$ cat config.mk
export PLATFORM = ihp-sg13g2
export DESIGN_NAME = writeback_unit
export DESIGN_NICKNAME = d
export VERILOG_FILES = /design/src/rtl/wb_pkg.sv /design/src/rtl/wb_fifo.sv /design/src/rtl/writeback_unit.sv
export SDC_FILE = /design/constraint.sdc
export NUM_CORES = 1
export LEC_CHECK = 0
export ABC_AREA = 1
export BUFFER_PORTS_ARGS = -buffer_cell sg13g2_buf_2
export CORE_MARGIN = 20
export CORE_UTILIZATION = 63
export CTS_BUF_LIST = sg13g2_buf_8 sg13g2_buf_16
export CTS_CLUSTER_DIAMETER = 30
export CTS_CLUSTER_SIZE = 6
export DETAILED_ROUTE_END_ITERATION = 10
export PLACE_DENSITY = 0.88
export SYNTH_ARGS = -nofsm -noshare
export SYNTH_HDL_FRONTEND = slang
export SYNTH_HIERARCHICAL = 1
export SYNTH_SLANG_ARGS = --single-unit
$ cat constraint.sdc
create_clock -name clk -period 9.2 [get_ports clk]
set_input_delay 0.92 -clock clk [delete_from_list [all_inputs] [get_ports clk]]
set_output_delay 0.92 -clock clk [all_outputs]
set_load 0.02 [all_outputs]
$ cat src/rtl/wb_pkg.sv
// Shared types and constants for the writeback unit and its pending-write queue.
// No logic; pure declarations.
// Imported by wb_fifo and writeback_unit.
package wb_pkg;

  localparam int         WB_DEPTH_DEFAULT = 4;
  localparam logic [4:0] REG_ZERO         = 5'd0;

  // One pending register-file write.
  typedef struct packed {
    logic [4:0]  rd;
    logic [31:0] data;
  } wb_entry_t;

endpackage

$ cat src/rtl/wb_fifo.sv
// In-order pending-write queue with two enqueue ports (port 0 lands ahead of port 1) and one dequeue.
// Latency: an entry pushed on edge N is visible at the head / in the ordered view from cycle N+1.
// Backpressure: none internally; the caller must never push more entries than there is room for.
module wb_fifo
  import wb_pkg::*;
#(
  parameter  int DEPTH = WB_DEPTH_DEFAULT,
  localparam int AW    = $clog2(DEPTH),
  localparam int CW    = AW + 1
) (
  input  logic                    clk,
  input  logic                    rst,
  input  logic                    push0,
  input  wb_entry_t               push0_dat,
  input  logic                    push1,
  input  wb_entry_t               push1_dat,
  input  logic                    pop,
  output wb_entry_t               head,
  output logic [CW-1:0]           count,
  output wb_entry_t [DEPTH-1:0]   ord,
  output logic [DEPTH-1:0]        ord_vld
);

  wb_entry_t [DEPTH-1:0] mem_q, mem_d;
  logic [AW-1:0]         wr_ptr_q, wr_ptr_d;
  logic [AW-1:0]         rd_ptr_q, rd_ptr_d;
  logic [AW-1:0]         wr_ptr1;
  logic [CW-1:0]         count_q, count_d;

  // Next state: port 0 writes at the tail, port 1 right behind it; pointers wrap naturally.
  always_comb begin
    mem_d   = mem_q;
    wr_ptr1 = wr_ptr_q + AW'(push0);
    if (push0) mem_d[wr_ptr_q] = push0_dat;
    if (push1) mem_d[wr_ptr1]  = push1_dat;
    wr_ptr_d = wr_ptr1 + AW'(push1);
    rd_ptr_d = rd_ptr_q + AW'(pop);
    count_d  = count_q + CW'(push0) + CW'(push1) - CW'(pop);
  end

  // Queue state; reset empties the queue immediately.
  always_ff @(posedge clk or posedge rst) begin
    if (rst) begin
      mem_q    <= '0;
      wr_ptr_q <= '0;
      rd_ptr_q <= '0;
      count_q  <= '0;
    end else begin
      mem_q    <= mem_d;
      wr_ptr_q <= wr_ptr_d;
      rd_ptr_q <= rd_ptr_d;
      count_q  <= count_d;
    end
  end

  // Age-ordered view of the queue: index 0 is the oldest entry, higher indices are younger.
  always_comb begin
    for (int i = 0; i < DEPTH; i++) begin
      ord[i]     = mem_q[rd_ptr_q + AW'(i)];
      ord_vld[i] = (CW'(i) < count_q);
    end
  end

  assign head  = mem_q[rd_ptr_q];
  assign count = count_q;

endmodule

$ cat src/rtl/writeback_unit.sv
// Writeback unit: merges ALU and load results into an in-order queue that retires one register write per cycle.
// Latency: result accepted on edge N appears on the write port in cycle N+1 at the earliest. Forwarding only with WB_FORWARD_EN.
// Backpressure: alu_ready while a slot is free; ld_ready only if a slot remains after the ALU takes one.
module writeback_unit
  import wb_pkg::*;
#(
  parameter int DEPTH = WB_DEPTH_DEFAULT
) (
  input  logic        clk,
  input  logic        rst,
  input  logic        alu_valid,
  output logic        alu_ready,
  input  logic [4:0]  alu_rd,
  input  logic [31:0] alu_data,
  input  logic        ld_valid,
  output logic        ld_ready,
  input  logic [4:0]  ld_rd,
  input  logic [31:0] ld_data,
  output logic [31:0] WriteData,
  output logic [4:0]  WriteSelect,
  output logic        WriteEnable,
  input  logic [4:0]  ReadSelect1,
  input  logic [4:0]  ReadSelect2,
  output logic        fwd_hit1,
  output logic [31:0] fwd_data1,
  output logic        fwd_hit2,
  output logic [31:0] fwd_data2,
  output logic [31:0] busy
);

  localparam int CW = $clog2(DEPTH) + 1;

  wb_entry_t             head;
  logic [CW-1:0]         count;
  wb_entry_t [DEPTH-1:0] ord;
  logic [DEPTH-1:0]      ord_vld;
  logic [CW-1:0]         free;
  logic                  we;
  logic                  push0, push1;
  wb_entry_t             push0_dat, push1_dat;

  // Arbitration: the head retires every cycle, so its slot counts as free; x0 writes are dropped.
  always_comb begin
    we        = (count != '0);
    free      = CW'(DEPTH) - count + CW'(we);
    alu_ready = (free >= CW'(1));
    ld_ready  = (free >= (CW'(1) + CW'(alu_valid && alu_ready)));
    push0     = alu_valid && alu_ready && (alu_rd != REG_ZERO);
    push1     = ld_valid && ld_ready && (ld_rd != REG_ZERO);
    push0_dat = '{rd: alu_rd, data: alu_data};
    push1_dat = '{rd: ld_rd,  data: ld_data};
  end

  wb_fifo #(.DEPTH(DEPTH)) u_fifo (
    .clk       (clk),
    .rst       (rst),
    .push0     (push0),
    .push0_dat (push0_dat),
    .push1     (push1),
    .push1_dat (push1_dat),
    .pop       (we),
    .head      (head),
    .count     (count),
    .ord       (ord),
    .ord_vld   (ord_vld)
  );

  assign WriteEnable = we;
  assign WriteSelect = we ? head.rd   : REG_ZERO;
  assign WriteData   = we ? head.data : '0;

  // Scoreboard: one bit per register with a write still in flight.
  always_comb begin
    busy = '0;
    for (int i = 0; i < DEPTH; i++) begin
      if (ord_vld[i]) busy[ord[i].rd] = 1'b1;
    end
  end

`ifdef WB_FORWARD_EN
  // Forwarding: scan oldest to youngest so the youngest matching entry wins.
  always_comb begin
    fwd_hit1  = 1'b0;
    fwd_data1 = '0;
    fwd_hit2  = 1'b0;
    fwd_data2 = '0;
    for (int i = 0; i < DEPTH; i++) begin
      if (ord_vld[i] && (ReadSelect1 != REG_ZERO) && (ord[i].rd == ReadSelect1)) begin
        fwd_hit1  = 1'b1;
        fwd_data1 = ord[i].data;
      end
      if (ord_vld[i] && (ReadSelect2 != REG_ZERO) && (ord[i].rd == ReadSelect2)) begin
        fwd_hit2  = 1'b1;
        fwd_data2 = ord[i].data;
      end
    end
  end
`else
  assign fwd_hit1  = 1'b0;
  assign fwd_data1 = '0;
  assign fwd_hit2  = 1'b0;
  assign fwd_data2 = '0;
  logic unused_fwd;
  assign unused_fwd = ^{ReadSelect1, ReadSelect2, ord};
`endif

endmodule

==> results_tabular.tex, run 1 <==
\begin{tabular}{lr}
\hline
Metric & Value \\
\hline
\multicolumn{2}{l}{\textbf{Setup path}} \\
\quad WP buf/inv & 5 \\
\quad Highest cell delay on the worst timing path & between 0.2 and 0.3 ns \\
\quad Worst EP arrival & 2.44 ns \\
\quad Biggest fanout along the worst timing path & 8 \\
\quad Standard cell with the maximum stage delay on the critical path & sg13g2\_nand3\_1 \\
\quad Largest delay share family, worst path & buffers and inverters \\
\quad Crit path launch type & flip-flop \\
\quad Req. time, crit path & just over 8 ns \\
\quad Worst path most repeated cell & sg13g2\_buf\_1 \\
\quad CP endpoint kind & output port \\
\quad Worst path cell trace & buf\_1, buf\_1, buf\_1, buf\_1, nand2\_1, o21ai\_1, nor2\_1, a21oi\_1, nand3\_1, nor2\_1, nor2\_1, nand2\_1, buf\_2 \\
\quad Worst Setup Path Type & flip-flop to output port \\
\multicolumn{2}{l}{\textbf{Placed design}} \\
\quad Final weighted congestion of routability-driven global placement & between 0.5 and 0.6 \\
\quad I/O Buffers & about 150 \\
\quad Placed wire-length estimate after detailed placement & between 30 and 40 mm \\
\quad Setup slack after placement & between 6 and 7 ns \\
\multicolumn{2}{l}{\textbf{Drt}} \\
\quad Via density per instance & approximately 6.4 \\
\quad Total wirelength of the detailed-routed design & about 46 mm \\
\quad Routed Metal4 length & 4.30 mm \\
\quad Pre-antenna DRT Iters & 5 \\
\quad DR vias & 10,941 \\
\quad DRT Metal2 WL & roughly 22 mm \\
\quad Routed wl Metal3 & approximately 19 mm \\
\quad Routed wirelength normalized by instance count & about 27 microns \\
\quad Number of DRC violations after detailed routing & 0 \\
\quad Antenna violation net count after detailed routing & 0 \\
\quad Drt first-iter violations & 951 \\
\multicolumn{2}{l}{\textbf{Power and ir drop}} \\
\quad Power, Total & $\sim$4.2 mW \\
\quad Total leakage power & approximately 640 nW \\
\quad Power density over cell area & slightly below 200 nW/um\^{}2 \\
\quad Worst vdd ir & around 0.0079 V \\
\multicolumn{2}{l}{\textbf{Yosys}} \\
\quad Synthesized netlist cell count & approximately 1,500 \\
\quad Synthesized area & around 19,000 sq um \\
\quad Synthesized area divided by synthesized cell count & $\sim$13 sq um \\
\quad Count of yosys warnings during synthesis & 4 \\
\multicolumn{2}{l}{\textbf{Outcome}} \\
\quad Run status & complete, but fails checks \\
\quad Failing checks & fanout limit \\
\multicolumn{2}{l}{\textbf{Timing}} \\
\quad Shortest period the worst path allows & roughly 3.4 ns \\
\quad Number of max-fanout violations in the final report & 1 \\
\quad Post-Route Skew & between 0.007 and 0.008 ns \\
\quad Remaining max-slew budget at the tightest pin & between 80\% and 90\% \\
\quad Total of endpoints with negative setup slack in the final report & 0 \\
\quad Slew Limit Fails & 0 \\
\quad RSZ-0062 raised after global routing & false \\
\quad Setup slack after layout & between 5 and 6 ns \\
\quad Period utilisation layout & 36.5\% \\
\quad Slew of the pin with the lowest slew margin & 0.499 ns \\
\quad Setup\_tns & 0 ns \\
\quad Maximum clock rate & between 200 and 300 MHz \\
\quad Count of final hold-check violations & 0 \\
\multicolumn{2}{l}{\textbf{Die}} \\
\quad Die outline area & $\sim$46,000 sq um \\
\quad Core area & between 20,000 and 30,000 sq um \\
\quad Starting density of the core & between 60 and 70\% \\
\quad Die W & about 210 microns \\
\quad Tapcells & 0 \\
\quad I/O pin total & 226 \\
\quad Number of standard-cell rows in the floorplan & 45 \\
\quad Die Y & 213 microns \\
\multicolumn{2}{l}{\textbf{GRT}} \\
\quad Via count of the first global-routing pass & roughly 10,000 \\
\quad Antenna violations before repair & 0 \\
\quad Wire length of the first global-routing pass & between 70 and 80 mm \\
\quad GRT Residual Overflow & 0 \\
\quad Largest net degree at the start of global routing & 17 \\
\quad Total global-route track usage & roughly an eighth \\
\multicolumn{2}{l}{\textbf{Clock network}} \\
\quad Clock network latency to the later pin of the worst-skew pair & $\sim$0.37 ns \\
\quad Clock tree root driver cell & sg13g2\_buf\_8 \\
\quad H-tree levels & 5 \\
\quad TritonCTS clock tree & done \\
\quad Number of buffers between clock root and the deepest sink & 3 \\
\quad Clk sinks & about 160 \\
\quad Clock transition at the registers of the reported paths & 0.03 ns \\
\quad CTS Hold Buffers Added & 0 \\
\quad Post-CTS repair timing setup buffer count & 0 \\
\quad TritonCTS Buffers & around 50 \\
\quad Number of cells upsized or downsized after cts & 0 \\
\multicolumn{2}{l}{\textbf{Layout}} \\
\quad Number of diodes & 0 \\
\quad Number of nets in the final layout & approximately 1,800 \\
\quad Final core area utilization & 72.1\% \\
\quad Register cell area after layout & 7590 sq um \\
\quad Area added between synthesis and finish & 12.1\% \\
\quad Area of the multi-input gates & $\sim$8000 sq um \\
\quad FILL cells & 1,435 \\
\quad Layout cell share with drive strength beyond 1 & between 10\% and 20\% \\
\multicolumn{2}{l}{\textbf{Worst hold path}} \\
\quad Worst hold-check path type & flip-flop to flip-flop \\
\multicolumn{2}{l}{\textbf{Flow run}} \\
\quad MaxCap Viol Count & 0 \\
\hline
\end{tabular}
[worst register-to-register path, delay by kind of cell, from the launching register on]
kind	cells	stage delay, ns
AOI/OAI and AO/OA	2	0.33
xor gates and xnor gates	1	0.19
buffers and inverters	3	0.76
DFF	1	0.25
and+or+nand+nor	6	0.82
[registers in the layout (all words and copies together), names as in the netlist]
signal / cells
u_fifo/rd_ptr_q: 2
u_fifo/count: 3
u_fifo/mem_q: 148
u_fifo/wr_ptr_q: 2
[area by class of cell]
| cell class | count | area share (%) |
|---|---|---|
| tie cells | 66 | 2.25 |
| multi-input cells | 933 | 38.2 |
| flip-flops and latches | 155 | 35.7 |
| clock inverters | 5 | 0.128 |
| inverters | 221 | 5.78 |
| clock buffers | 49 | 7.08 |
| repair buffers | 281 | 10.9 |
[layer usage]
layer   vias up  track usage (%)  share of wire (%)
Metal1     5277                -                  -
Metal5        -                0               0.33
Metal2     4906             33.8                 48
Metal3      737             19.9                 42
Metal4       21            0.930                9.3
[power by group]
part / total, mW / internal [mW] / switching [mW]
logic: 1.95 / 0.621 / 1.33
clock network: 0.745 / 0.517 / 0.228
registers: 1.49 / 1.39 / 0.0932
total: 4.18 / 2.53 / 1.65
[per-stage QoR]
| step | hold slack [ns] | instance area [sq um] | instances |
|---|---|---|---|
| 3_5_place_dp | 0.292 | 19700 | 1656 |
| 3_3_place_gp | 0.289 | 19700 | 1656 |
| 4_1_cts | 0.300 | 21300 | 1710 |
| 6_report | 0.300 | 21300 | 1710 |
| 5_1_grt | 0.314 | 21300 | 1710 |
| 2_1_floorplan | 0.277 | 19400 | 1558 |
[placed cells by master, fill, tap and decap left out]
| master | instances |
|---|---|
| sg13g2_o21ai_1 | 277 |
| sg13g2_inv_1 | 214 |
| sg13g2_nor2_1 | 211 |
| sg13g2_nand2_1 | 175 |
| sg13g2_dfrbpq_1 | 155 |
| sg13g2_buf_2 | 149 |
| sg13g2_a22oi_1 | 148 |
| sg13g2_buf_1 | 132 |
| sg13g2_tielo | 66 |
| sg13g2_nand3_1 | 49 |
| sg13g2_nor2b_1 | 39 |
| sg13g2_buf_8 | 33 |
| sg13g2_buf_16 | 16 |
| sg13g2_a21oi_1 | 15 |
| sg13g2_inv_2 | 11 |
| sg13g2_xnor2_1 | 7 |
| sg13g2_nand2b_2 | 2 |
| sg13g2_xor2_1 | 2 |
| sg13g2_nor3_2 | 1 |
| sg13g2_nor3_1 | 1 |
| sg13g2_or2_1 | 1 |
| sg13g2_nor4_1 | 1 |
| sg13g2_nand2_2 | 1 |
| sg13g2_inv_4 | 1 |
| sg13g2_nor2_2 | 1 |
| sg13g2_a21o_1 | 1 |
| sg13g2_nor2b_2 | 1 |
[worst paths after layout]
kind / to / cells past startpoint / from / slack (ns)
max reg2reg: u_fifo/mem_q[19] / 12 / u_fifo/count[2] / 6.75
min in group asynchronous: u_fifo/mem_q[26] / 2 / rst / 0.84
max: busy[29] / 13 / u_fifo/rd_ptr_q[0] / 5.84
min: u_fifo/mem_q[44] / 2 / u_fifo/mem_q[44] / 0.30
max in group asynchronous: u_fifo/mem_q[119] / 9 / rst / 6.88
min reg2reg: u_fifo/mem_q[44] / 2 / u_fifo/mem_q[44] / 0.30
(Power assumes the default switching activity.)
==> run 2, diff against run 1 <==
--- a/config.mk
+++ b/config.mk
@@ -8,12 +8,12 @@
 export ABC_AREA = 1
 export BUFFER_PORTS_ARGS = -buffer_cell sg13g2_buf_2
 export CORE_MARGIN = 20
-export CORE_UTILIZATION = 63
+export CORE_UTILIZATION = 59
 export CTS_BUF_LIST = sg13g2_buf_8 sg13g2_buf_16
 export CTS_CLUSTER_DIAMETER = 30
 export CTS_CLUSTER_SIZE = 6
 export DETAILED_ROUTE_END_ITERATION = 10
-export PLACE_DENSITY = 0.88
+export PLACE_DENSITY = 0.83
 export SYNTH_ARGS = -nofsm -noshare
 export SYNTH_HDL_FRONTEND = slang
 export SYNTH_HIERARCHICAL = 1
==> constraint.sdc (replaced) <==
create_clock -name clk -period 3.4 [get_ports clk]
set_input_delay 0.34 -clock clk [delete_from_list [all_inputs] [get_ports clk]]
set_output_delay 0.34 -clock clk [all_outputs]
set_load 0.02 [all_outputs]
==> results_tabular.tex, run 2 (synthesized netlist as in run 1, its figures left out) <==
\begin{tabular}{lr}
\hline
Metric & Value \\
\hline
\multicolumn{2}{l}{\textbf{Outcome}} \\
\quad Run status & complete, but fails checks \\
\quad Failing checks & fanout limit \\
\multicolumn{2}{l}{\textbf{Clock network}} \\
\quad Clock transition at the registers of the reported paths & 0.03 ns \\
\quad Post-CTS repair timing setup buffer count & 0 \\
\quad CTS Hold Buffers Added & 0 \\
\quad H-tree levels & 5 \\
\quad Clk sinks & around 160 \\
\quad Clock tree root driver cell & sg13g2\_buf\_8 \\
\quad TritonCTS clock tree & done \\
\quad Clock network latency to the later pin of the worst-skew pair & 0.37 ns \\
\quad TritonCTS Buffers & 49 \\
\quad Number of cells upsized or downsized after cts & 0 \\
\quad Number of buffers between clock root and the deepest sink & 3 \\
\multicolumn{2}{l}{\textbf{Timing}} \\
\quad Count of final hold-check violations & 0 \\
\quad Period utilisation layout & around 81\% \\
\quad Total of endpoints with negative setup slack in the final report & 0 \\
\quad Maximum clock rate & approximately 360 MHz \\
\quad Shortest period the worst path allows & between 2 and 3 ns \\
\quad RSZ-0062 raised after global routing & false \\
\quad Tightest hold margin & between 0.15 and 0.2 ns \\
\quad Slew Limit Fails & 0 \\
\quad Post-Route Skew & 0.00550 ns \\
\quad Setup\_tns & 0 ns \\
\quad Number of max-fanout violations in the final report & 1 \\
\quad Slew of the pin with the lowest slew margin & 0.479 ns \\
\quad Remaining max-slew budget at the tightest pin & between 80\% and 90\% \\
\multicolumn{2}{l}{\textbf{Die}} \\
\quad Die Y & around 220 microns \\
\quad Core area & a little over 30,000 sq um \\
\quad Starting density of the core & between 60\% and 70\% \\
\quad Die W & 219 microns \\
\quad I/O pin total & between 200 and 250 \\
\quad Number of standard-cell rows in the floorplan & 46 \\
\quad Die outline area & between 40,000 and 50,000 sq um \\
\quad Tapcells & 0 \\
\multicolumn{2}{l}{\textbf{Worst hold path}} \\
\quad Number of instances on the worst hold path & 3 \\
\quad Terminating pin of the worst hold path & u\_fifo/mem\_q[142] \\
\quad Worst hold-check path type & primary input to flip-flop \\
\quad Hold wc startpoint & ld\_data[31] \\
\multicolumn{2}{l}{\textbf{Layout}} \\
\quad Register name with the most flops & u\_fifo/mem\_q \\
\quad Layout cell share with drive strength beyond 1 & about an eighth \\
\quad FILL cells & 1,578 \\
\quad Final core area utilization & between 60\% and 70\% \\
\quad Most common cell after layout, fill and taps aside & sg13g2\_o21ai\_1 \\
\quad Number of nets in the final layout & $\sim$1,800 \\
\quad Area of the multi-input gates & roughly 8000 sq um \\
\quad Post-route design area & $\sim$21,000 sq um \\
\quad Highest-count cells in the layout ignoring fill and taps & sg13g2\_o21ai\_1, sg13g2\_inv\_1, sg13g2\_nor2\_1 \\
\quad Area added between synthesis and finish & 12.3\% \\
\quad Number of diodes & 0 \\
\quad Number of flip-flops in the largest register & $\sim$150 \\
\quad Register cell area after layout & 7590 sq um \\
\multicolumn{2}{l}{\textbf{GRT}} \\
\quad Total global-route track usage & about an eighth \\
\quad Wire length of the first global-routing pass & about 70 mm \\
\quad Largest net degree at the start of global routing & 17 \\
\quad GRT Residual Overflow & 0 \\
\quad Via count of the first global-routing pass & 10,269 \\
\quad Antenna violations before repair & 0 \\
\multicolumn{2}{l}{\textbf{Drt}} \\
\quad Routed wl Metal3 & just under 20 mm \\
\quad Via density per instance & around 6.2 \\
\quad Routed wirelength normalized by instance count & 26.6 microns \\
\quad Drt first-iter violations & $\sim$800 \\
\quad Number of DRC violations after detailed routing & 0 \\
\quad Routed Metal4 length & around 3 mm \\
\quad Pre-antenna DRT Iters & 5 \\
\quad Total wirelength of the detailed-routed design & approximately 46 mm \\
\quad DRT Metal2 WL & approximately 23 mm \\
\quad Antenna violation net count after detailed routing & 0 \\
\quad DR vias & roughly 11,000 \\
\multicolumn{2}{l}{\textbf{Setup path}} \\
\quad Worst EP arrival & 2.43 ns \\
\quad Biggest fanout along the worst timing path & 8 \\
\quad Worst Setup Path Type & flip-flop to output port \\
\quad R2R Path Start & u\_fifo/count[2] \\
\quad R2R setup slack & 1.12 ns \\
\quad Crit path launch type & flip-flop \\
\quad CP endpoint kind & output port \\
\quad Reg2Reg Depth & 12 \\
\quad Highest cell delay on the worst timing path & approximately 0.35 ns \\
\quad WP buf/inv & 6 \\
\quad Worst r2r dst & u\_fifo/mem\_q[1] \\
\quad Worst path most repeated cell & sg13g2\_buf\_1 \\
\quad Worst path cell trace & buf\_1, buf\_1, buf\_1, buf\_1, nand2\_1, o21ai\_1, inv\_1, o21ai\_1, nand3\_1, nor2\_1, nor2\_1, nand2\_1, buf\_2 \\
\quad Req. time, crit path & $\sim$3 ns \\
\quad Largest delay share family, worst path & buffers and inverters \\
\quad Standard cell with the maximum stage delay on the critical path & sg13g2\_o21ai\_1 \\
\multicolumn{2}{l}{\textbf{Power and ir drop}} \\
\quad Relative contribution of combinational cells to total power & 46.4\% \\
\quad Part of the total power dissipated in the clock network & 18.1\% \\
\quad Seq pwr share & 35.5\% \\
\quad Worst vdd ir & around 0.0085 V \\
\quad Total leakage power & 738 nW \\
\quad Total internal power & about 6.8 mW \\
\quad Power density over cell area & around 530 nW/um\^{}2 \\
\quad Switching portion of total power & just under 40\% \\
\quad Total net switching power & between 4 and 5 mW \\
\multicolumn{2}{l}{\textbf{Placed design}} \\
\quad I/O Buffers & 149 \\
\quad Placed wire-length estimate after detailed placement & approximately 35 mm \\
\quad Final weighted congestion of routability-driven global placement & just under 0.6 \\
\quad Standard cell area after detailed placement & between 15,000 and 20,000 sq um \\
\multicolumn{2}{l}{\textbf{Flow run}} \\
\quad MaxCap Viol Count & 0 \\
\hline
\end{tabular}
[run 2: changes by cell type in the layout (fill, tap and decap cells not counted), sizes merged]
cell	before	now
buf	330	333
[run 2: worst register-to-register path, stage delays in order (launching register included)]
cell and delay, ns:
sg13g2_dfrbpq_1 0.25, sg13g2_nor2b_1 0.11, sg13g2_nand2_1 0.05, sg13g2_nand2_1 0.07
sg13g2_a21oi_1 0.23, sg13g2_xnor2_1 0.23, sg13g2_nand2_1 0.16, sg13g2_nor2b_2 0.19
sg13g2_buf_1 0.22, sg13g2_buf_1 0.22, sg13g2_buf_1 0.22, sg13g2_a22oi_1 0.10
sg13g2_o21ai_1 0.07
[run 2: cell type report]
| type | count | share of cell area (%) |
|---|---|---|
| inverter | 221 | 5.77 |
| tie | 66 | 2.25 |
| timing repair buffer | 284 | 11.0 |
| multi-input combinational | 933 | 38.1 |
| sequential | 155 | 35.7 |
| clock buffer | 49 | 7.07 |
| clock inverter | 5 | 0.128 |
[run 2: worst max path at each step]
stage / startpoint / to / slack (ns) / cells past startpoint
floorplan: rst / u_fifo/count[0] / 0.21 / 1
global placement: u_fifo/rd_ptr_q[0] / busy[30] / 1.15 / 13
detailed placement: u_fifo/rd_ptr_q[0] / busy[31] / 1.09 / 13
CTS: u_fifo/rd_ptr_q[0] / busy[31] / 0.68 / 13
global route: u_fifo/rd_ptr_q[0] / busy[30] / 0.43 / 13
finish: u_fifo/rd_ptr_q[0] / busy[31] / 0.63 / 13
[run 2: power groups by stage]
| stage | Sequential (mW) | Clock (mW) | Combinational (mW) |
|---|---|---|---|
| global placement | 4.00 | 0 | 4.99 |
| detailed placement | 4.02 | 0 | 5.12 |
| CTS | 4.01 | 2.04 | 5.17 |
| floorplan | 3.97 | 0 | 4.04 |
| global route | 4.06 | 2.13 | 5.78 |
| finish | 4.01 | 2.04 | 5.23 |
[run 2: metrics by stage]
stage | power (mW) | worst slack, ns | std cells
finish | 11.3 | 0.632 | 1713
global route | 12.0 | 0.431 | 1713
CTS | 11.2 | 0.680 | 1713
detailed placement | 9.15 | 1.09 | 1659
global placement | 8.99 | 1.15 | 1659
floorplan | 8.01 | 0.213 | 1558
[run 2: metal layers]
layer   GRT usage, %  vias to the layer above  share of wire [%]
Metal1             -                     5272                  -
Metal2          31.2                     4880                 50
Metal3          19.2                      517                 43
Metal4         0.303                        8                6.7
Metal5             0                        -               0.12
